This run uses the ASAP7 PDK with modified .lib files. The gates' delay, capacitance and power values were changed, so the results differ from those of the original ASAP7. The other PDK files (.lef, .gds, wire RC) are unchanged.

$ cat config.mk
export PLATFORM = asap7
export DESIGN_NAME = serial_deserializer
export DESIGN_NICKNAME = d
export VERILOG_FILES = /design/src/rtl/ser_pkg.sv /design/src/rtl/deser_hold.sv /design/src/rtl/serial_deserializer.sv
export SDC_FILE = /design/constraint.sdc
export NUM_CORES = 1
export LEC_CHECK = 0
export BUFFER_PORTS_ARGS = -buffer_cell BUFx2_ASAP7_75t_R
export CORE_MARGIN = 0.5
export CORE_UTILIZATION = 59
export CORNER = TC
export CTS_CLUSTER_DIAMETER = 25
export DETAILED_ROUTE_END_ITERATION = 6
export PLACE_DENSITY = 0.81
export REMOVE_ABC_BUFFERS = 1
export SLEW_MARGIN = 20
export SYNTH_ARGS = -nofsm -noshare
export SYNTH_HDL_FRONTEND = slang
export SYNTH_SLANG_ARGS = --single-unit
export TC_NLDM_LIB_FILES = /design/modified/asap7sc7p5t_AO_RVT_TT_nldm_211120.lib /design/modified/asap7sc7p5t_INVBUF_RVT_TT_nldm_220122.lib /design/modified/asap7sc7p5t_OA_RVT_TT_nldm_211120.lib /design/modified/asap7sc7p5t_SIMPLE_RVT_TT_nldm_211120.lib /design/modified/asap7sc7p5t_SEQ_RVT_TT_nldm_220123.lib
$ cat constraint.sdc
# times in ps, capacitances in fF
create_clock -name clk -period 540 [get_ports clk]
set_input_delay 27 -clock clk [delete_from_list [all_inputs] [get_ports clk]]
set_output_delay 27 -clock clk [all_outputs]
set_load 2 [all_outputs]
$ cat src/rtl/ser_pkg.sv
// Shared FSM state and bit-order constants for the serial deserializer.
package ser_pkg;

  typedef enum logic {
    S_IDLE = 1'b0,
    S_RECV = 1'b1
  } state_e;

  localparam logic DIR_RIGHT = 1'b0;
  localparam logic DIR_LEFT  = 1'b1;

endpackage

$ cat src/rtl/deser_hold.sv
// Valid/ready output register for completed words, with sticky overrun on drop.
module deser_hold #(
  parameter int unsigned WIDTH = 4
) (
  input  logic             clk,
  input  logic             clr_n,
  input  logic             load,
  input  logic [WIDTH-1:0] d,
  input  logic             q_ready,
  input  logic             ovr_clr,
  output logic [WIDTH-1:0] q,
  output logic             q_valid,
  output logic             overrun
);

  logic accept;
  logic drop;

  // A word fits if the slot is empty or being drained this same cycle.
  assign accept = load & (~q_valid | q_ready);
  assign drop   = load & q_valid & ~q_ready;

  always_ff @(posedge clk) begin
    if (!clr_n) begin
      q       <= '0;
      q_valid <= 1'b0;
      overrun <= 1'b0;
    end else begin
      if (accept) begin
        q       <= d;
        q_valid <= 1'b1;
      end else if (q_valid && q_ready) begin
        q_valid <= 1'b0;
      end

      if (drop) begin
        overrun <= 1'b1;
      end else if (ovr_clr) begin
        overrun <= 1'b0;
      end
    end
  end

endmodule

$ cat src/rtl/serial_deserializer.sv
// Serial-to-parallel receiver: framed by sync, per-frame bit order, valid/ready output.
module serial_deserializer
  import ser_pkg::*;
#(
  parameter int unsigned WIDTH = 4,
  localparam int unsigned CW = $clog2(WIDTH)
) (
  input  logic             clk,
  input  logic             clr_n,
  input  logic             en,
  input  logic             sin,
  input  logic             sync,
  input  logic             dir,
  output logic [WIDTH-1:0] q,
  output logic             q_valid,
  input  logic             q_ready,
  output logic             busy,
  output logic             overrun,
  input  logic             ovr_clr
);

  state_e           state_q, state_d;
  logic [WIDTH-1:0] sh_q, sh_d;
  logic [CW-1:0]    cnt_q, cnt_d;
  logic             dir_q, dir_d;
  logic             load;
  logic [WIDTH-1:0] shifted;

  function automatic logic [WIDTH-1:0] shift_in(input logic [WIDTH-1:0] cur, input logic b,
                                                input logic d);
    if (d == DIR_LEFT) begin
      return {cur[WIDTH-2:0], b};
    end
    return {b, cur[WIDTH-1:1]};
  endfunction

  assign shifted = shift_in(sh_q, sin, dir_q);

  always_comb begin
    state_d = state_q;
    sh_d    = sh_q;
    cnt_d   = cnt_q;
    dir_d   = dir_q;
    load    = 1'b0;
    if (en) begin
      if (sync) begin
        // Sync always (re)starts a frame; any partial word is silently discarded.
        dir_d   = dir;
        sh_d    = shift_in(sh_q, sin, dir);
        cnt_d   = CW'(1);
        state_d = S_RECV;
      end else if (state_q == S_RECV) begin
        sh_d = shifted;
        if (cnt_q == CW'(WIDTH - 1)) begin
          load    = 1'b1;
          cnt_d   = '0;
          state_d = S_IDLE;
        end else begin
          cnt_d = cnt_q + CW'(1);
        end
      end
    end
  end

  always_ff @(posedge clk) begin
    if (!clr_n) begin
      state_q <= S_IDLE;
      sh_q    <= '0;
      cnt_q   <= '0;
      dir_q   <= DIR_RIGHT;
    end else begin
      state_q <= state_d;
      sh_q    <= sh_d;
      cnt_q   <= cnt_d;
      dir_q   <= dir_d;
    end
  end

  assign busy = (state_q == S_RECV);

  deser_hold #(
    .WIDTH(WIDTH)
  ) u_hold (
    .clk    (clk),
    .clr_n  (clr_n),
    .load   (load),
    .d      (shifted),
    .q_ready(q_ready),
    .ovr_clr(ovr_clr),
    .q      (q),
    .q_valid(q_valid),
    .overrun(overrun)
  );

endmodule

$ cat asap7_excerpts/config.mk
# Some lines of asap7/config.mk
# A value set with ?= is a default, which the design's own settings replace.
export DONT_USE_CELLS          = *x1p*_ASAP7* *xp*_ASAP7*
export DONT_USE_CELLS          += SDF* ICG*
export IO_PLACER_H             ?= M4
export IO_PLACER_V             ?= M5
export MIN_ROUTING_LAYER       ?= M2
export MIN_CLK_ROUTING_LAYER   ?= M4
export MAX_ROUTING_LAYER       ?= M7
$ cat asap7_excerpts/tech.lef
# Some lines of asap7/lef/asap7_tech_1x_201209.lef
LAYER M2
  TYPE ROUTING ;
  DIRECTION HORIZONTAL ;
  WIDTH 0.018 ;
  PITCH 0.045 0.036 ;
END M2
LAYER M3
  TYPE ROUTING ;
  DIRECTION VERTICAL ;
  PITCH 0.036 ;
  WIDTH 0.018 ;
END M3
LAYER M4
  TYPE ROUTING ;
  DIRECTION HORIZONTAL ;
  PITCH 0.048 ;
  WIDTH 0.024 ;
END M4
LAYER M5
  TYPE ROUTING ;
  DIRECTION VERTICAL ;
  PITCH 0.048 ;
  WIDTH 0.024 ;
END M5
LAYER M6
  TYPE ROUTING ;
  DIRECTION HORIZONTAL ;
  PITCH 0.064 ;
  WIDTH 0.032 ;
END M6
LAYER M7
  TYPE ROUTING ;
  DIRECTION VERTICAL ;
  PITCH 0.064 ;
  WIDTH 0.032 ;
  TYPE ROUTING ;
  DIRECTION VERTICAL ;
END M7
# Some lines of asap7/lef/asap7sc7p5t_28_R_1x_220121a.lef
SITE asap7sc7p5t
  CLASS CORE ;
  SIZE 0.054 BY 0.270 ;
END asap7sc7p5t
$ cat asap7_excerpts/setRC.tcl
# Some lines of asap7/setRC.tcl
# Resistance in kohm and capacitance in fF, per um of wire. Final timing uses extracted values instead.
set_layer_rc -layer M2 -resistance 4.62311E-02 -capacitance 1.84542E-01
set_layer_rc -layer M3 -resistance 3.63251E-02 -capacitance 1.53955E-01
set_layer_rc -layer M4 -resistance 2.03083E-02 -capacitance 1.89434E-01
set_layer_rc -layer M5 -resistance 1.93005E-02 -capacitance 1.71593E-01
set_layer_rc -layer M6 -resistance 1.18619E-02 -capacitance 1.76146E-01
set_layer_rc -layer M7 -resistance 1.25311E-02 -capacitance 1.47030E-01
set_wire_rc -signal -resistance 3.23151E-02 -capacitance 1.73323E-01
set_wire_rc -clock -resistance 5.13971E-02 -capacitance 1.44549E-01
$ cat asap7_excerpts/modified/cells.lib
/* Modified .lib (not the original ASAP7 values) */
/* An excerpt, not the whole library; the values are the modified ones that the flow read. It holds,
   for a selection of cell families, the type with the most instances after synthesis (run 1). It
   also covers part of the worst setup path after synthesis (run 1). Some of that path's arcs have
   their delay table, with only the index points near the path's slews and loads. Where several
   tables fit an arc's edges, the slowest sets its delay; tables that set no delay on this path are
   left out. Further tables are examples, with their first few index points only. Units and nominal
   conditions, the same in each file, are given once. Other cells, attributes and tables are
   omitted. */
/* /design/modified/asap7sc7p5t_AO_RVT_TT_nldm_211120.lib (modified) */
library (asap7sc7p5t_AO_RVT_TT_nldm_211120) {
  delay_model : table_lookup;
  capacitive_load_unit (1,ff);
  leakage_power_unit : "1pW";
  time_unit : "1ps";
  voltage_unit : "1V";
  input_threshold_pct_fall : 50;
  input_threshold_pct_rise : 50;
  nom_voltage : 0.7;
  output_threshold_pct_fall : 50;
  output_threshold_pct_rise : 50;
  slew_lower_threshold_pct_fall : 10;
  slew_lower_threshold_pct_rise : 10;
  slew_upper_threshold_pct_fall : 90;
  slew_upper_threshold_pct_rise : 90;
  lu_table_template (delay_template_7x7_x1) {
    variable_1 : input_net_transition;
    variable_2 : total_output_net_capacitance;
  }
  cell (AOI21x1_ASAP7_75t_R) {
    area : 0.11664;
    leakage_power () {
      value : 59.6707;
    }
    pin (Y) {
      direction : output;
      function : "(!A1 * !B) + (!A2 * !B)";
      max_capacitance : 23.04;
      timing () {
        related_pin : "A1";
        timing_sense : negative_unate;
        timing_type : combinational;
        cell_rise (delay_template_7x7_x1) {
          index_1 ("5, 10, 20");
          index_2 ("0.36, 0.72, 1.44");
          values ( \
            "10.8557, 12.8858, 16.7867", \
            "12.5127, 14.5236, 18.4478", \
            "14.985, 17.4058, 21.7667" \
          );
        }
      }
    }
    pin (A1) {
      direction : input;
      capacitance : 0.890016;
    }
    pin (A2) {
      direction : input;
      capacitance : 0.770631;
    }
    pin (B) {
      direction : input;
      capacitance : 0.907496;
    }
  }
}
/* /design/modified/asap7sc7p5t_INVBUF_RVT_TT_nldm_220122.lib (modified) */
library (asap7sc7p5t_INVBUF_RVT_TT_nldm_211120) {
  lu_table_template (delay_template_7x7_x1) {
    variable_1 : input_net_transition;
    variable_2 : total_output_net_capacitance;
  }
  cell (BUFx2_ASAP7_75t_R) {
    area : 0.0729;
    leakage_power () {
      value : 85.9484;
    }
    pin (Y) {
      direction : output;
      function : "A";
      max_capacitance : 92.16;
    }
    pin (A) {
      direction : input;
      capacitance : 0.395366;
    }
  }
  cell (BUFx6f_ASAP7_75t_R) {
    area : 0.1458;
    pin (Y) {
      direction : output;
      function : "A";
      max_capacitance : 184.32;
      timing () {
        related_pin : "A";
        timing_sense : positive_unate;
        timing_type : combinational;
        cell_fall (delay_template_7x7_x1) {
          index_1 ("10, 20, 40");
          index_2 ("2.88, 5.76");
          values ( \
            "30.9502, 34.8884", \
            "37.2057, 41.0881", \
            "47.729, 51.804" \
          );
        }
      }
    }
    pin (A) {
      direction : input;
      capacitance : 0.890124;
    }
  }
  cell (INVx1_ASAP7_75t_R) {
    area : 0.04374;
    leakage_power () {
      value : 36.3227;
    }
    pin (Y) {
      direction : output;
      function : "!A";
      max_capacitance : 46.08;
      timing () {
        related_pin : "A";
        timing_sense : negative_unate;
        timing_type : combinational;
        cell_rise (delay_template_7x7_x1) {
          index_1 ("5, 10");
          index_2 ("0.72, 1.44");
          values ( \
            "6.76901, 9.64443", \
            "8.52537, 11.3836" \
          );
        }
      }
    }
    pin (A) {
      direction : input;
      capacitance : 0.681921;
    }
  }
}
/* /design/modified/asap7sc7p5t_OA_RVT_TT_nldm_211120.lib (modified) */
library (asap7sc7p5t_OA_RVT_TT_nldm_211120) {
  lu_table_template (delay_template_7x7_x1) {
    variable_1 : input_net_transition;
    variable_2 : total_output_net_capacitance;
  }
  power_lut_template (power_template_7x7_x1) {
    variable_1 : input_transition_time;
    variable_2 : total_output_net_capacitance;
  }
  cell (OA211x2_ASAP7_75t_R) {
    area : 0.11664;
    leakage_power () {
      value : 129.926;
    }
    pin (Y) {
      direction : output;
      function : "(A1 * B * C) + (A2 * B * C)";
      max_capacitance : 92.16;
      timing () {
        related_pin : "B";
        timing_sense : positive_unate;
        timing_type : combinational;
        when : "(A1 * A2 * C)";
        cell_fall (delay_template_7x7_x1) {
          index_1 ("5, 10, 20");
          index_2 ("1.44, 2.88");
          values ( \
            "32.9846, 36.7532", \
            "34.6253, 38.4254", \
            "37.7277, 41.5095" \
          );
        }
      }
      internal_power () {
        related_pin : "C";
        when : "(!A1 * A2 * B)";
        rise_power (power_template_7x7_x1) {
          index_1 ("5, 10, 20");
          index_2 ("1.44, 2.88, 5.76");
          values ( \
            "0.118593, 0.122489, 0.127466", \
            "0.117351, 0.121334, 0.126653", \
            "0.116466, 0.120144, 0.125143" \
          );
        }
      }
    }
    pin (A1) {
      direction : input;
      capacitance : 0.385593;
    }
    pin (A2) {
      direction : input;
      capacitance : 0.408357;
    }
    pin (B) {
      direction : input;
      capacitance : 0.311111;
    }
    pin (C) {
      direction : input;
      capacitance : 0.319519;
    }
  }
}
/* /design/modified/asap7sc7p5t_SIMPLE_RVT_TT_nldm_211120.lib (modified) */
library (asap7sc7p5t_SIMPLE_RVT_TT_nldm_211120) {
  lu_table_template (delay_template_7x7_x1) {
    variable_1 : input_net_transition;
    variable_2 : total_output_net_capacitance;
  }
  power_lut_template (power_template_7x7_x1) {
    variable_1 : input_transition_time;
    variable_2 : total_output_net_capacitance;
  }
  cell (AND2x2_ASAP7_75t_R) {
    area : 0.08748;
    leakage_power () {
      value : 83.8802;
    }
    pin (Y) {
      direction : output;
      function : "(A * B)";
      max_capacitance : 92.16;
      timing () {
        related_pin : "A";
        timing_sense : positive_unate;
        timing_type : combinational;
        cell_rise (delay_template_7x7_x1) {
          index_1 ("5, 10, 20");
          index_2 ("1.44, 2.88");
          values ( \
            "20.014, 23.7046", \
            "21.2616, 24.941", \
            "23.6393, 27.3124" \
          );
        }
      }
    }
    pin (A) {
      direction : input;
      capacitance : 0.492993;
    }
    pin (B) {
      direction : input;
      capacitance : 0.536848;
    }
  }
  cell (NAND2x1_ASAP7_75t_R) {
    area : 0.08748;
    leakage_power () {
      value : 48.3548;
    }
    pin (Y) {
      direction : output;
      function : "(!A) + (!B)";
      max_capacitance : 46.08;
      timing () {
        related_pin : "A";
        timing_sense : negative_unate;
        timing_type : combinational;
        cell_rise (delay_template_7x7_x1) {
          index_1 ("5, 10, 20");
          index_2 ("0.72, 1.44, 2.88");
          values ( \
            "13.2827, 17.0769, 24.4772", \
            "15.4784, 19.3971, 26.7727", \
            "20.1609, 24.0058, 31.4728" \
          );
        }
      }
      internal_power () {
        related_pin : "B";
        rise_power (power_template_7x7_x1) {
          index_1 ("5, 10");
          index_2 ("0.72, 1.44");
          values ( \
            "0.176444, 0.183463", \
            "0.169503, 0.175002" \
          );
        }
      }
    }
    pin (A) {
      direction : input;
      capacitance : 0.990183;
    }
    pin (B) {
      direction : input;
      capacitance : 0.990331;
    }
  }
  cell (NOR2x1_ASAP7_75t_R) {
    area : 0.08748;
    leakage_power () {
      value : 42.6727;
    }
    pin (Y) {
      direction : output;
      function : "(!A * !B)";
      max_capacitance : 46.08;
      timing () {
        related_pin : "A";
        timing_sense : negative_unate;
        timing_type : combinational;
        cell_rise (delay_template_7x7_x1) {
          index_1 ("5, 10, 20");
          index_2 ("0.72, 1.44, 2.88");
          values ( \
            "11.7751, 15.3347, 22.3472", \
            "13.6828, 17.2705, 24.3194", \
            "16.7116, 20.7038, 27.7905" \
          );
        }
      }
    }
    pin (A) {
      direction : input;
      capacitance : 0.75102;
    }
    pin (B) {
      direction : input;
      capacitance : 0.762885;
    }
  }
  cell (OR2x2_ASAP7_75t_R) {
    area : 0.08748;
    pin (Y) {
      direction : output;
      function : "(A) + (B)";
      max_capacitance : 92.16;
      timing () {
        related_pin : "A";
        timing_sense : positive_unate;
        timing_type : combinational;
        cell_fall (delay_template_7x7_x1) {
          index_1 ("20, 40, 80");
          index_2 ("1.44, 2.88, 5.76");
          values ( \
            "47.1761, 53.1024, 62.9398", \
            "55.2162, 61.1925, 71.1381", \
            "66.9987, 73.3283, 83.5666" \
          );
        }
      }
    }
    pin (A) {
      direction : input;
      capacitance : 0.380038;
    }
    pin (B) {
      direction : input;
      capacitance : 0.390573;
    }
  }
  cell (OR3x1_ASAP7_75t_R) {
    area : 0.08748;
    leakage_power () {
      value : 46.4297;
    }
    pin (Y) {
      direction : output;
      function : "(A) + (B) + (C)";
      max_capacitance : 46.08;
      timing () {
        related_pin : "C";
        timing_sense : positive_unate;
        timing_type : combinational;
        cell_fall (delay_template_7x7_x1) {
          index_1 ("40, 80");
          index_2 ("0.72, 1.44");
          values ( \
            "60.2912, 66.5662", \
            "69.4266, 75.9683" \
          );
        }
      }
    }
    pin (A) {
      direction : input;
      capacitance : 0.443632;
    }
    pin (B) {
      direction : input;
      capacitance : 0.414797;
    }
    pin (C) {
      direction : input;
      capacitance : 0.415011;
    }
  }
  cell (OR5x1_ASAP7_75t_R) {
    area : 0.11664;
    pin (Y) {
      direction : output;
      function : "(A) + (B) + (C) + (D) + (E)";
      max_capacitance : 46.08;
      timing () {
        related_pin : "D";
        timing_sense : positive_unate;
        timing_type : combinational;
        cell_fall (delay_template_7x7_x1) {
          index_1 ("5, 10, 20");
          index_2 ("1.44, 2.88");
          values ( \
            "85.1359, 97.737", \
            "87.1394, 99.6887", \
            "90.6046, 103.197" \
          );
        }
      }
    }
    pin (A) {
      direction : input;
      capacitance : 0.387496;
    }
    pin (B) {
      direction : input;
      capacitance : 0.35225;
    }
    pin (C) {
      direction : input;
      capacitance : 0.351004;
    }
    pin (D) {
      direction : input;
      capacitance : 0.351477;
    }
    pin (E) {
      direction : input;
      capacitance : 0.379458;
    }
  }
}
/* /design/modified/asap7sc7p5t_SEQ_RVT_TT_nldm_220123.lib (modified) */
library (asap7sc7p5t_SEQ_RVT_TT_nldm_220123) {
  lu_table_template (delay_template_7x7) {
    variable_1 : input_net_transition;
    variable_2 : total_output_net_capacitance;
  }
  power_lut_template (passive_power_template_7x1) {
    variable_1 : input_transition_time;
  }
  cell (DFFHQNx1_ASAP7_75t_R) {
    area : 0.2916;
    leakage_power () {
      value : 197.574;
    }
    pin (QN) {
      direction : output;
      function : "IQN";
      max_capacitance : 46.08;
      timing () {
        related_pin : "CLK";
        timing_sense : non_unate;
        timing_type : rising_edge;
        cell_fall (delay_template_7x7) {
          index_1 ("5, 10");
          index_2 ("0.72, 1.44, 2.88");
          values ( \
            "69.9106, 77.9688, 90.7751", \
            "72.5884, 80.6444, 93.452" \
          );
        }
      }
    }
    pin (CLK) {
      direction : input;
      capacitance : 0.526957;
      internal_power () {
        when : "(!D * !QN)";
        fall_power (passive_power_template_7x1) {
          index_1 ("5, 10");
          values ( \
            "0.642697, 0.638854" \
          );
        }
      }
    }
    pin (D) {
      direction : input;
      capacitance : 0.620292;
    }
    ff (IQN,IQNN) {
      clocked_on : "CLK";
      next_state : "!D";
    }
  }
}
Results with the modified .lib:
# --- The excerpt's cells in the synthesized netlist (run 1) ---
synth_cell_usage:
  columns: ["cell", "n", "total_area_um2"]
  rows:
  - ["INVx1", 15, 0.656]
  - ["DFFHQNx1", 14, 4.082]
  - ["NAND2x1", 10, 0.875]
  - ["AND2x2", 8, 0.700]
  - ["OA211x2", 7, 0.816]
  - ["OR3x1", 5, 0.437]
  - ["AOI21x1", 4, 0.467]
  - ["BUFx2", 4, 0.292]
  - ["OR2x2", 3, 0.262]
  - ["BUFx6f", 2, 0.292]
  - ["NOR2x1", 2, 0.175]
  - ["OR5x1", 1, 0.117]
  - ["other types (10)", 23, 2.552]
  - ["total", 98, 11.722]

# --- Slew, load and delay along the worst setup path after synthesis (run 1) ---
# OpenSTA, ideal clock, no wires.
synth_launch:
  path_kind: "register to register"
  launch_clk_at_ps: 0.0
synth_arcs:
  columns: ["cell", "arc", "edges", "input_transition_ps", "fanout", "load_cap_fF", "arc_delay_ps", "t_out_ps"]
  rows:
  - ["DFFHQNx1", "CLK to QN", "rise to fall", 0.0, 2, 1.06, 71.1, 71.1]
  - ["OR2x2", "A to Y", "fall to fall", 33.4, 3, 1.19, 51.5, 122.6]
  - ["OR5x1", "D to Y", "fall to fall", 18.7, 5, 2.58, 100.1, 222.7]
  - ["OR3x1", "C to Y", "fall to fall", 51.6, 1, 0.31, 59.3, 282.0]
  - ["OA211x2", "B to Y", "fall to fall", 17.1, 1, 0.89, 35.4, 317.4]
  - ["BUFx6f", "A to Y", "fall to fall", 12.9, 1, 0.62, 29.7, 347.0]
synth_path_end:
  arrival_ps: 347.0
  required_ps: 530.8
  slack_ps: 183.8

Results with the modified .lib:
==> results.txt, run 1 <==
status - complete, no violations
synthesis-to-layout area growth - 19.28%
worst setup path endpoint - u_hold.q[0]
die area - 29.78 µm²
I/O pin count - 15
placeable core area - 18.90 µm²
Crit-path slowest cell - OR5x1
Mapped Area - 11.72 µm²
largest net degree at the start of global routing - 14
Cells after Synth - 98
Final Wtd Congestion - 0.4902
Setup crit end kind - flop
remaining global-route overflow - 0
Hold-fix buffers, CTS - 10
reg2reg start - busy
Seq/Total Area, Yosys - 0.3483
worst skew pair latency - 78 ps
asr flop ratio synth - 0
Crit Path Max Fanout - 5
CP peak stage delay - 103 ps
Worst Hold Depth - 3
Max Buffers Root-to-Sink - 2
drt drc - 0
Routed Antenna Nets - 0
crit path kind - flop to flop
slew of the pin with the lowest slew margin - 108.6 ps
Switch Pwr - 0.00001743 W
row cnt - 16
first-pass GRT wire length - 299 µm
fin crit share - 0.6375
die height - 5.457 µm
vias per cell - 5.758
top cells by count, synth - INVx1, DFFHQNx1, NAND2x1
Yosys warnings - 1
Comb power frac - 0.149
CTS Buf Count - 3
Required @ worst endpoint - 621 ps
HP Class - primary input to flop
post-synth top area share - 0.3483
DR pass1 iterations - 2
cell accounting for the most synthesized area - DFFHQNx1
max cap viols - 0
DR WL/cell - 1.228 µm
Reg-to-Reg End - u_hold.q[0]
Final Skew - 6.949 ps
Post-CTS Resized - 0
Clk pin slew, worst setup/hold paths - 50 ps
RSZ-0062 raised after global routing - no
Tmin final - 344.2 ps
fraction of layout cells with a size suffix above 1 - 0.4530
Switching Share - 0.2582
Final Hold Fails - 0
clock share of power - 0.294
maximum VDD drop - 0.002010 V
post-DP HPWL - 133.3 µm
Worst R2R Setup Slack - 196 ps
1st-iter DRT viols - 8
Rel. slew slack - 0.6607
Fin Setup TNS - 0 ps
final slew viol count - 0
r2r worst-path depth - 4
Flop pwr share - 0.556
n_diodes - 0
highest clock rate - 2.905 GHz
Seq cells post-synth - 14
pwr dens - 4828 nW/µm²
CTS tree - done
Post-CTS Setup Bufs - 0
Leak - 8.259 nW
# setup viols final - 0
ys flop type - DFFHQNx1
Mean Syn Cell Area - 0.1196 µm²
CTS H-tree lvls - 1
Internal - 0.00005007 W
fillcell total - 102
nets@finish - 126
Die Wd - 5.457 µm
WL final - 183 µm
vias in the first global route - 770
Total GRT Usage - 0.08344
Critical Path Start Type - flop
final core occ - 0.7400
Crit path arrival time - 426 ps
Port Buf Inserts - 14
vias - 858
count leader, synth - INVx1
initial core utilization - 0.6203
Synth cell types - 22
clk sinks - 14
CP Cell Sequence - OR2x2, OR5x1, OR3x1, OA211x2
CP startpoint - busy
Clock Tree Root - BUFx2
top post-synthesis cells by area - DFFHQNx1, NAND2x1, OA211x2, AND2x2, INVx1
metal layers:
metal  track usage  up-vias  wire [µm]
M1               -      360          -
M2          0.1801      442         75
M3          0.1707       44         89
M4         0.02683       12         13
M5         0.02928        0          5
M6               0        0          0
M7               0        -          0
cells in the final DEF (no fill, tap or decap), types with 2 or more instances in the layout:
cell,Yosys,final
AO21x1,4,4
OR3x1,5,5
INVx1,15,15
AOI21x1,4,4
NOR2x1,2,2
BUFx2,4,27
OA31x2,2,2
OAI21x1,2,2
AND3x1,5,5
AND2x2,8,8
OA21x2,3,3
DFFHQNx1,14,14
OA211x2,7,7
OR2x2,3,3
NAND2x1,10,10
worst min-delay path by stage:
stage,to,from
2_1_floorplan,cnt_q[0],clr_n
3_3_place_gp,u_hold.overrun,ovr_clr
3_5_place_dp,u_hold.overrun,ovr_clr
4_1_cts,dir_q,dir
5_1_grt,dir_q,dir
6_report,cnt_q[0],clr_n
state kept, by name, summed over array words and instances, names as in the netlist:
| name | cells |
|---|---|
| u_hold.overrun | 1 |
| busy | 1 |
| dir_q | 1 |
| u_hold.q_valid | 1 |
| cnt_q | 2 |
| sh_q | 4 |
| u_hold.q | 4 |
logic make-up after synthesis:
group           count (synthesis)  synth area share
buf+inv                        24            0.1281
simple gates                   36            0.2749
flops                          14            0.3483
compound gates                 24            0.2488
critical path, delay by kind of cell (launching register included):
kind,cells,cell delay [ps]
simple gates,3,217
compound gates,1,35
flops,1,95
power by group through the flow:
stage | combinational [W] | sequential, W | clock, W
floorplan | 0.00000682 | 0.0000389 | 0
global placement | 0.00000909 | 0.0000391 | 0
detailed placement | 0.00000924 | 0.0000391 | 0
CTS | 0.0000100 | 0.0000376 | 0.0000200
global route | 0.0000106 | 0.0000377 | 0.0000208
finish | 0.0000101 | 0.0000376 | 0.0000199
through the flow:
stage	cells	cell area (µm²)	setup WS (ps)	total power [W]	hold WS, ps
2_1_floorplan	89	10.88	213.1	0.00004574	24.42
3_3_place_gp	135	12.83	208.5	0.00004820	61.78
3_5_place_dp	135	12.83	203.9	0.00004837	62.73
4_1_cts	149	13.98	197.3	0.00006756	19.64
5_1_grt	149	13.98	190.7	0.00006912	18.81
6_report	149	13.98	195.8	0.00006750	19.79
area by class of cell:
type	count	area, µm²	area share
flip-flops and latches	14	4.082	0.2920
well taps	32	0.9331	0.06674
inverters	15	0.6561	0.04692
clock buffers	4	0.4228	0.03024
multi-input cells	60	6.138	0.4390
repair buffers	24	1.750	0.1251
Note: power is estimated with default switching activity, not from simulation.
==> run 2: changes to the inputs <==
--- a/config.mk
+++ b/config.mk
@@ -7,11 +7,11 @@
 export LEC_CHECK = 0
 export BUFFER_PORTS_ARGS = -buffer_cell BUFx2_ASAP7_75t_R
 export CORE_MARGIN = 0.5
-export CORE_UTILIZATION = 59
+export CORE_UTILIZATION = 55
 export CORNER = TC
 export CTS_CLUSTER_DIAMETER = 25
 export DETAILED_ROUTE_END_ITERATION = 6
-export PLACE_DENSITY = 0.81
+export PLACE_DENSITY = 0.76
 export REMOVE_ABC_BUFFERS = 1
 export SLEW_MARGIN = 20
 export SYNTH_ARGS = -nofsm -noshare
==> constraint.sdc (replaced) <==
# times in ps, capacitances in fF
create_clock -name clk -period 355 [get_ports clk]
set_input_delay 17.75 -clock clk [delete_from_list [all_inputs] [get_ports clk]]
set_output_delay 17.75 -clock clk [all_outputs]
set_load 2 [all_outputs]
Results with the modified .lib:
==> run 2 against run 1 <==
Flip-flop and latch count unchanged. Count of clock-buffer cells in the layout fell by 1. Worst hold slack worse by 7.7 ps. Sequential power grew 51%. Combinational power up 59%. Utilization fell by 2.9 points. Die area up 5.9%. Largest cell class unchanged.
==> results.txt, run 2 (synthesized netlist as in run 1, its figures left out) <==
most frequent cells in the layout - BUFx2, INVx1, DFFHQNx1, NAND2x1, AND2x2
WL M4 - 12 µm (-7.7%)
die height - 5.616 µm (+2.9%)
Die Wd - 5.616 µm (+2.9%)
Final Wtd Congestion - 0.4825 (-1.6%)
highest clock rate - 2.941 GHz (+1.2%)
Rel. slew slack - 0.6615 (+0.0008350)
commonest non-fill, non-tap cell in the layout - BUFx2
row cnt - 16 (unchanged)
Leak - 8.220 nW (-0.48%)
vias - 815 (-5.0%)
placeable core area - 19.60 µm² (+3.7%)
DR WL/cell - 1.168 µm (-4.9%)
DRT M2 WL - 76 µm (+1.3%)
nets@finish - 127 (+0.79%)
Final Hold Fails - 0 (unchanged)
n_diodes - 0 (unchanged)
final core occ - 0.7106 (-0.02940)
final slew viol count - 0 (unchanged)
# setup viols final - 0 (unchanged)
Crit Path Max Fanout - 5 (unchanged)
RSZ-0062 raised after global routing - no
Fin Setup TNS - 0 ps (unchanged)
max cap viols - 0 (unchanged)
r2r worst-path depth - 4 (unchanged)
drt drc - 0 (unchanged)
fraction of layout cells with a size suffix above 1 - 0.4530 (unchanged)
Setup crit end kind - flop
CTS tree - done
worst skew pair latency - 75 ps (-3 ps)
CTS Buf Count - 3 (unchanged)
Crit-path slowest cell - OR5x1
crit path kind - flop to flop
vias in the first global route - 781 (+1.4%)
Routed Antenna Nets - 0 (unchanged)
Final Skew - 4.573 ps (-2.377 ps)
largest net degree at the start of global routing - 14 (unchanged)
slew of the pin with the lowest slew margin - 108.3 ps (-0.2671 ps)
status - complete, no violations
first-pass GRT wire length - 310 µm (+3.7%)
Crit path arrival time - 422 ps (-4 ps)
post-DP HPWL - 129.7 µm (-2.7%)
CP Cell Sequence - OR2x2, OR5x1, OR3x1, OA211x2
1st-iter DRT viols - 11 (+3)
wire length on M3 - 80 µm (-10%)
CTS H-tree lvls - 1 (unchanged)
vias per cell - 5.470 (-5.0%)
initial core utilization - 0.5982 (-0.02216)
maximum VDD drop - 0.002478 V (+23%)
min-delay src - dir
synthesis-to-layout area growth - 18.78%
WHS Endpoint - dir_q
Total GRT Usage - 0.08085 (-0.002591)
Post-CTS Setup Bufs - 0 (unchanged)
Reg-to-Reg End - u_hold.q[0]
I/O pin count - 15 (unchanged)
Clk pin slew, worst setup/hold paths - 46 ps (-4 ps)
DR pass1 iterations - 2 (unchanged)
WL final - 174 µm (-4.9%)
Critical Path Start Type - flop
fin crit share - 0.9578 (+0.3203)
remaining global-route overflow - 0 (unchanged)
Clock Tree Root - BUFx2
pwr dens - 6747 nW/µm² (+40%)
Tmin final - 340.0 ps (-4.212 ps)
HP Class - primary input to flop
Required @ worst endpoint - 437 ps (-185 ps)
die area - 31.54 µm² (+5.9%)
reg2reg start - busy
Largest regs - sh_q (4), u_hold.q (4), cnt_q (2)
Worst Hold Depth - 3 (unchanged)
Worst R2R Setup Slack - 15 ps (-181 ps)
Max Buffers Root-to-Sink - 2 (unchanged)
CP peak stage delay - 103 ps (about the same)
Port Buf Inserts - 14 (unchanged)
clk sinks - 14 (unchanged)
==> run 2: cell count changes in the layout (fill, tap and decap cells not counted) <==
| cell | delta |
|---|---|
| BUFx10 | -1 |
| BUFx6f | +1 |
==> run 2: where the power goes <==
part | internal, W | switching (W) | total, W
registers | 0.0000545 | 0.00000229 | 0.0000568
logic | 0.00000766 | 0.00000838 | 0.0000161
clock network | 0.00000615 | 0.0000149 | 0.0000211
total | 0.0000683 | 0.0000256 | 0.0000939
==> run 2: worst max path at each step <==
stage	endpoint	slack, ps	from
6_report	u_hold.q[0]	15	busy
5_1_grt	u_hold.q[0]	4	busy
4_1_cts	u_hold.q[0]	14	busy
3_5_place_dp	u_hold.q[0]	17	busy
3_3_place_gp	u_hold.q[0]	24	busy
2_1_floorplan	u_hold.q[0]	28	busy
==> run 2: what timing repair did <==
action	4_1_cts	5_1_grt
resized for setup	0	0
hold endpoints to repair	9	0
hold buffers	10	0
==> run 2: area by class of cell <==
cell class / count / area [µm²]
Tap cell: 32 / 0.9331
Clock buffer: 3 / 0.2187
Timing Repair Buffer: 25 / 1.895
Inverter: 15 / 0.6561
Fill cell: 113 / 5.672
Sequential cell: 14 / 4.082
Multi-Input combinational cell: 60 / 6.138
==> run 2: routing by layer <==
layer	up-vias	track usage	share of wire
M1	361	-	-
M2	415	0.1978	0.44
M3	33	0.1505	0.46
M4	6	0.02038	0.069
M5	0	0.02857	0.029
M6	0	0	0
M7	-	0	0
==> run 2: worst max-delay path: cells and delay by family (launching register included) <==
family	cells	cell delay [ps]
AOI/OAI and AO/OA	1	35
DFF	1	94
and+or+nand+nor	3	218
==> run 2: per-stage QoR <==
stage | instance area [µm²] | setup slack (ps) | power, W | std cells | hold slack [ps]
4_1_cts | 13.92 | 13.67 | 0.00009402 | 149 | 11.48
2_1_floorplan | 10.88 | 28.07 | 0.00006957 | 89 | 15.17
6_report | 13.92 | 14.99 | 0.00009394 | 149 | 12.08
3_5_place_dp | 12.98 | 16.51 | 0.00007391 | 136 | 53.67
3_3_place_gp | 12.98 | 23.66 | 0.00007380 | 136 | 52.69
5_1_grt | 13.92 | 3.647 | 0.00009664 | 149 | 11.61
==> run 3: changes to the inputs <==
--- a/config.mk
+++ b/config.mk
@@ -11,10 +11,12 @@
 export CORNER = TC
 export CTS_CLUSTER_DIAMETER = 25
 export DETAILED_ROUTE_END_ITERATION = 6
-export PLACE_DENSITY = 0.76
+export PLACE_DENSITY_LB_ADDON = 0.08
 export REMOVE_ABC_BUFFERS = 1
 export SLEW_MARGIN = 20
 export SYNTH_ARGS = -nofsm -noshare
 export SYNTH_HDL_FRONTEND = slang
+export SYNTH_HIERARCHICAL = 1
+export SYNTH_MINIMUM_KEEP_SIZE = 0
 export SYNTH_SLANG_ARGS = --single-unit
 export TC_NLDM_LIB_FILES = /design/modified/asap7sc7p5t_AO_RVT_TT_nldm_211120.lib /design/modified/asap7sc7p5t_INVBUF_RVT_TT_nldm_220122.lib /design/modified/asap7sc7p5t_OA_RVT_TT_nldm_211120.lib /design/modified/asap7sc7p5t_SIMPLE_RVT_TT_nldm_211120.lib /design/modified/asap7sc7p5t_SEQ_RVT_TT_nldm_220123.lib
Results with the modified .lib:
==> run 3 against run 2 <==
Clock power increased by 46%. Power grew 7.2%. Sequential share of layout area down 0.24 points. Count of clock-buffer cells in the layout rose by 1.
==> results.txt, run 3 <==
clk sinks - 14 (unchanged)
cell accounting for the most synthesized area - DFFHQNx1
count leader, synth - INVx1
non-filler instance count after layout - 152 (+2.0%)
# setup viols final - 0 (unchanged)
CTS tree - done
DR pass1 iterations - 2 (unchanged)
Yosys warnings - 33 (+32)
WHS - 6.132 ps (-5.945 ps)
Switching Share - 0.2511 (-0.02140)
Setup crit end kind - flop
Post-CTS Setup Bufs - 0 (unchanged)
Seq/Total Area, Yosys - 0.3349 (-0.01333)
Hold-fix buffers, CTS - 10 (unchanged)
Die Wd - 5.707 µm (+1.6%)
Max Buffers Root-to-Sink - 2 (unchanged)
Routed Antenna Nets - 0 (unchanged)
1st-iter DRT viols - 17 (+6)
die area - 32.57 µm² (+3.3%)
asr flop ratio synth - 0 (unchanged)
Clock Tree Root - BUFx2
vias in the first global route - 871 (+12%)
maximum VDD drop - 0.002955 V (+19%)
I/O pin count - 15 (unchanged)
Fin Setup TNS - 0 ps (unchanged)
vias - 847 (+3.9%)
Switch Pwr - 0.00002528 W (-1.2%)
drt drc - 0 (unchanged)
Seq cells post-synth - 14 (unchanged)
pwr dens - 7171 nW/µm² (+6.3%)
nets@finish - 127 (unchanged)
final slew viol count - 0 (unchanged)
DRT M2 WL - 73 µm (-3.9%)
RSZ-0062 raised after global routing - no
crit path kind - flop to flop
Port Buf Inserts - 14 (unchanged)
Tmin final - 312.8 ps (-27.19 ps)
Required @ worst endpoint - 423 ps (-14 ps)
Worst Slack Setup Final - 42.18 ps (+27.19 ps)
first-pass GRT wire length - 331 µm (+6.8%)
Cells after Synth - 100 (+2.0%)
fin crit share - 0.8812 (-0.07659)
commonest non-fill, non-tap cell in the layout - BUFx2
Rel. slew slack - 0.6328 (-0.02877)
Setup Slack @ Placement - 55.27 ps (+38.76 ps)
WL final - 185 µm (+6.3%)
fillcell total - 123 (+8.8%)
Final Wtd Congestion - 0.4965 (+2.9%)
remaining global-route overflow - 0 (unchanged)
top post-synthesis cells by area - DFFHQNx1, OA21x2, AND2x2, BUFx6f, INVx1
Final Skew - 6.930 ps (+2.358 ps)
WL M4 - 10 µm (-17%)
vias per cell - 5.572 (+1.9%)
die height - 5.707 µm (+1.6%)
largest net degree at the start of global routing - 16 (+2)
top cells by count, synth - INVx1, DFFHQNx1, AND2x2, OA21x2, NAND2x1
initial core utilization - 0.5718 (-0.02636)
status - complete, no violations
Critical Path Start Type - flop
synthesis-to-layout area growth - 15.19%
worst skew pair latency - 78 ps (+4 ps)
Total GRT Usage - 0.07798 (-0.002875)
Leak - 8.885 nW (+8.1%)
row cnt - 17 (+1)
placed cells - 138 (+1.5%)
fraction of layout cells with a size suffix above 1 - 0.5000 (+0.04701)
DR WL/cell - 1.217 µm (+4.2%)
Clk pin slew, worst setup/hold paths - 51 ps (+5 ps)
placeable core area - 21.32 µm² (+8.8%)
Crit path arrival time - 381 ps (-41 ps)
Flop pwr share - 0.553 (-0.052)
Final Hold Fails - 0 (unchanged)
max cap viols - 0 (unchanged)
HP Class - primary input to flop
Comb power frac - 0.141 (-0.030)
wire length on M3 - 96 µm (+20%)
clock share of power - 0.306 (+0.082)
highest routed layer - M5
most frequent cells in the layout - BUFx2, INVx1, DFFHQNx1, OA21x2, AND2x2
Internal - 0.00007539 W (+10%)
highest clock rate - 3.197 GHz (+8.7%)
ys flop type - DFFHQNx1
Mean Syn Cell Area - 0.1219 µm² (+1.9%)
CTS Buf Count - 3 (unchanged)
post-DP HPWL - 134.8 µm (+3.9%)
Mapped Area - 12.19 µm² (+4.0%)
Overall Power - 0.0001007 W (+7.2%)
Largest regs - sh_q (4), u_hold/q (4), cnt_q (2)
n_diodes - 0 (unchanged)
Crit Path Max Fanout - 4 (-1)
Synth cell types - 24 (+9.1%)
post-synth top area share - 0.3349 (-0.01333)
CTS H-tree lvls - 1 (unchanged)
slew of the pin with the lowest slew margin - 117.5 ps (+9.207 ps)
Post-CTS Resized - 0 (unchanged)
run 3: cell types whose count changed after synthesis, sizes merged, moves of 3 or more:
cell | previous run | this run
AND2 | 8 | 11
AND3 | 5 | 2
AO21 | 4 | 7
AOI21 | 4 | 1
OA21 | 3 | 10
OR2 | 3 | 0
run 3: power groups by stage:
stage,logic (W),registers (W),clock network (W)
global route,0.0000151,0.0000558,0.0000322
floorplan,0.00000963,0.0000579,0
detailed placement,0.0000131,0.0000580,0
CTS,0.0000142,0.0000556,0.0000308
finish,0.0000142,0.0000556,0.0000308
global placement,0.0000131,0.0000580,0
run 3: routing by layer:
layer	vias to the layer above	global-route usage
M2	443	0.1593
M4	10	0.02785
M7	-	0
M6	0	0
M1	360	-
M3	34	0.1680
M5	0	0.02219
run 3: layout make-up:
| type | count | area [µm²] | area share |
|---|---|---|---|
| well taps | 34 | 0.9914 | 0.07061 |
| repair buffers | 24 | 1.750 | 0.1246 |
| multi-input cells | 59 | 6.007 | 0.4278 |
| clock buffers | 4 | 0.4228 | 0.03011 |
| inverters | 17 | 0.7873 | 0.05607 |
| flip-flops and latches | 14 | 4.082 | 0.2908 |
run 3: kinds of logic after synthesis:
| family | after synthesis | synth area share |
|---|---|---|
| AOI/OAI and AO/OA | 30 | 0.2775 |
| and+or+nand+nor | 29 | 0.2153 |
| buffers and inverters | 27 | 0.1722 |
| DFF | 14 | 0.3349 |
run 3: path summary, 6_finish.rpt:
check / start / endpoint / slack (ps) / cells after the start
max reg2reg: busy / u_hold/overrun / 42 / 5
min reg2reg: u_hold/q[2] / u_hold/q[2] / 108 / 3
min: sync / cnt_q[0] / 6 / 3
max: busy / u_hold/overrun / 42 / 5
run 3: per-stage QoR:
step           utilization  area (µm²)
3_5_place_dp        0.6047       12.89
5_1_grt             0.6587       14.04
4_1_cts             0.6587       14.04
2_1_floorplan            -       10.88
3_3_place_gp        0.6047       12.89
6_report            0.6587       14.04
run 3: worst max-delay path, cell delays in order (launching register included):
cell and delay (ps):
DFFHQNx1 100, OR4x1 81, NOR2x1 30, AO22x1 40
AND2x2 21, BUFx2 30
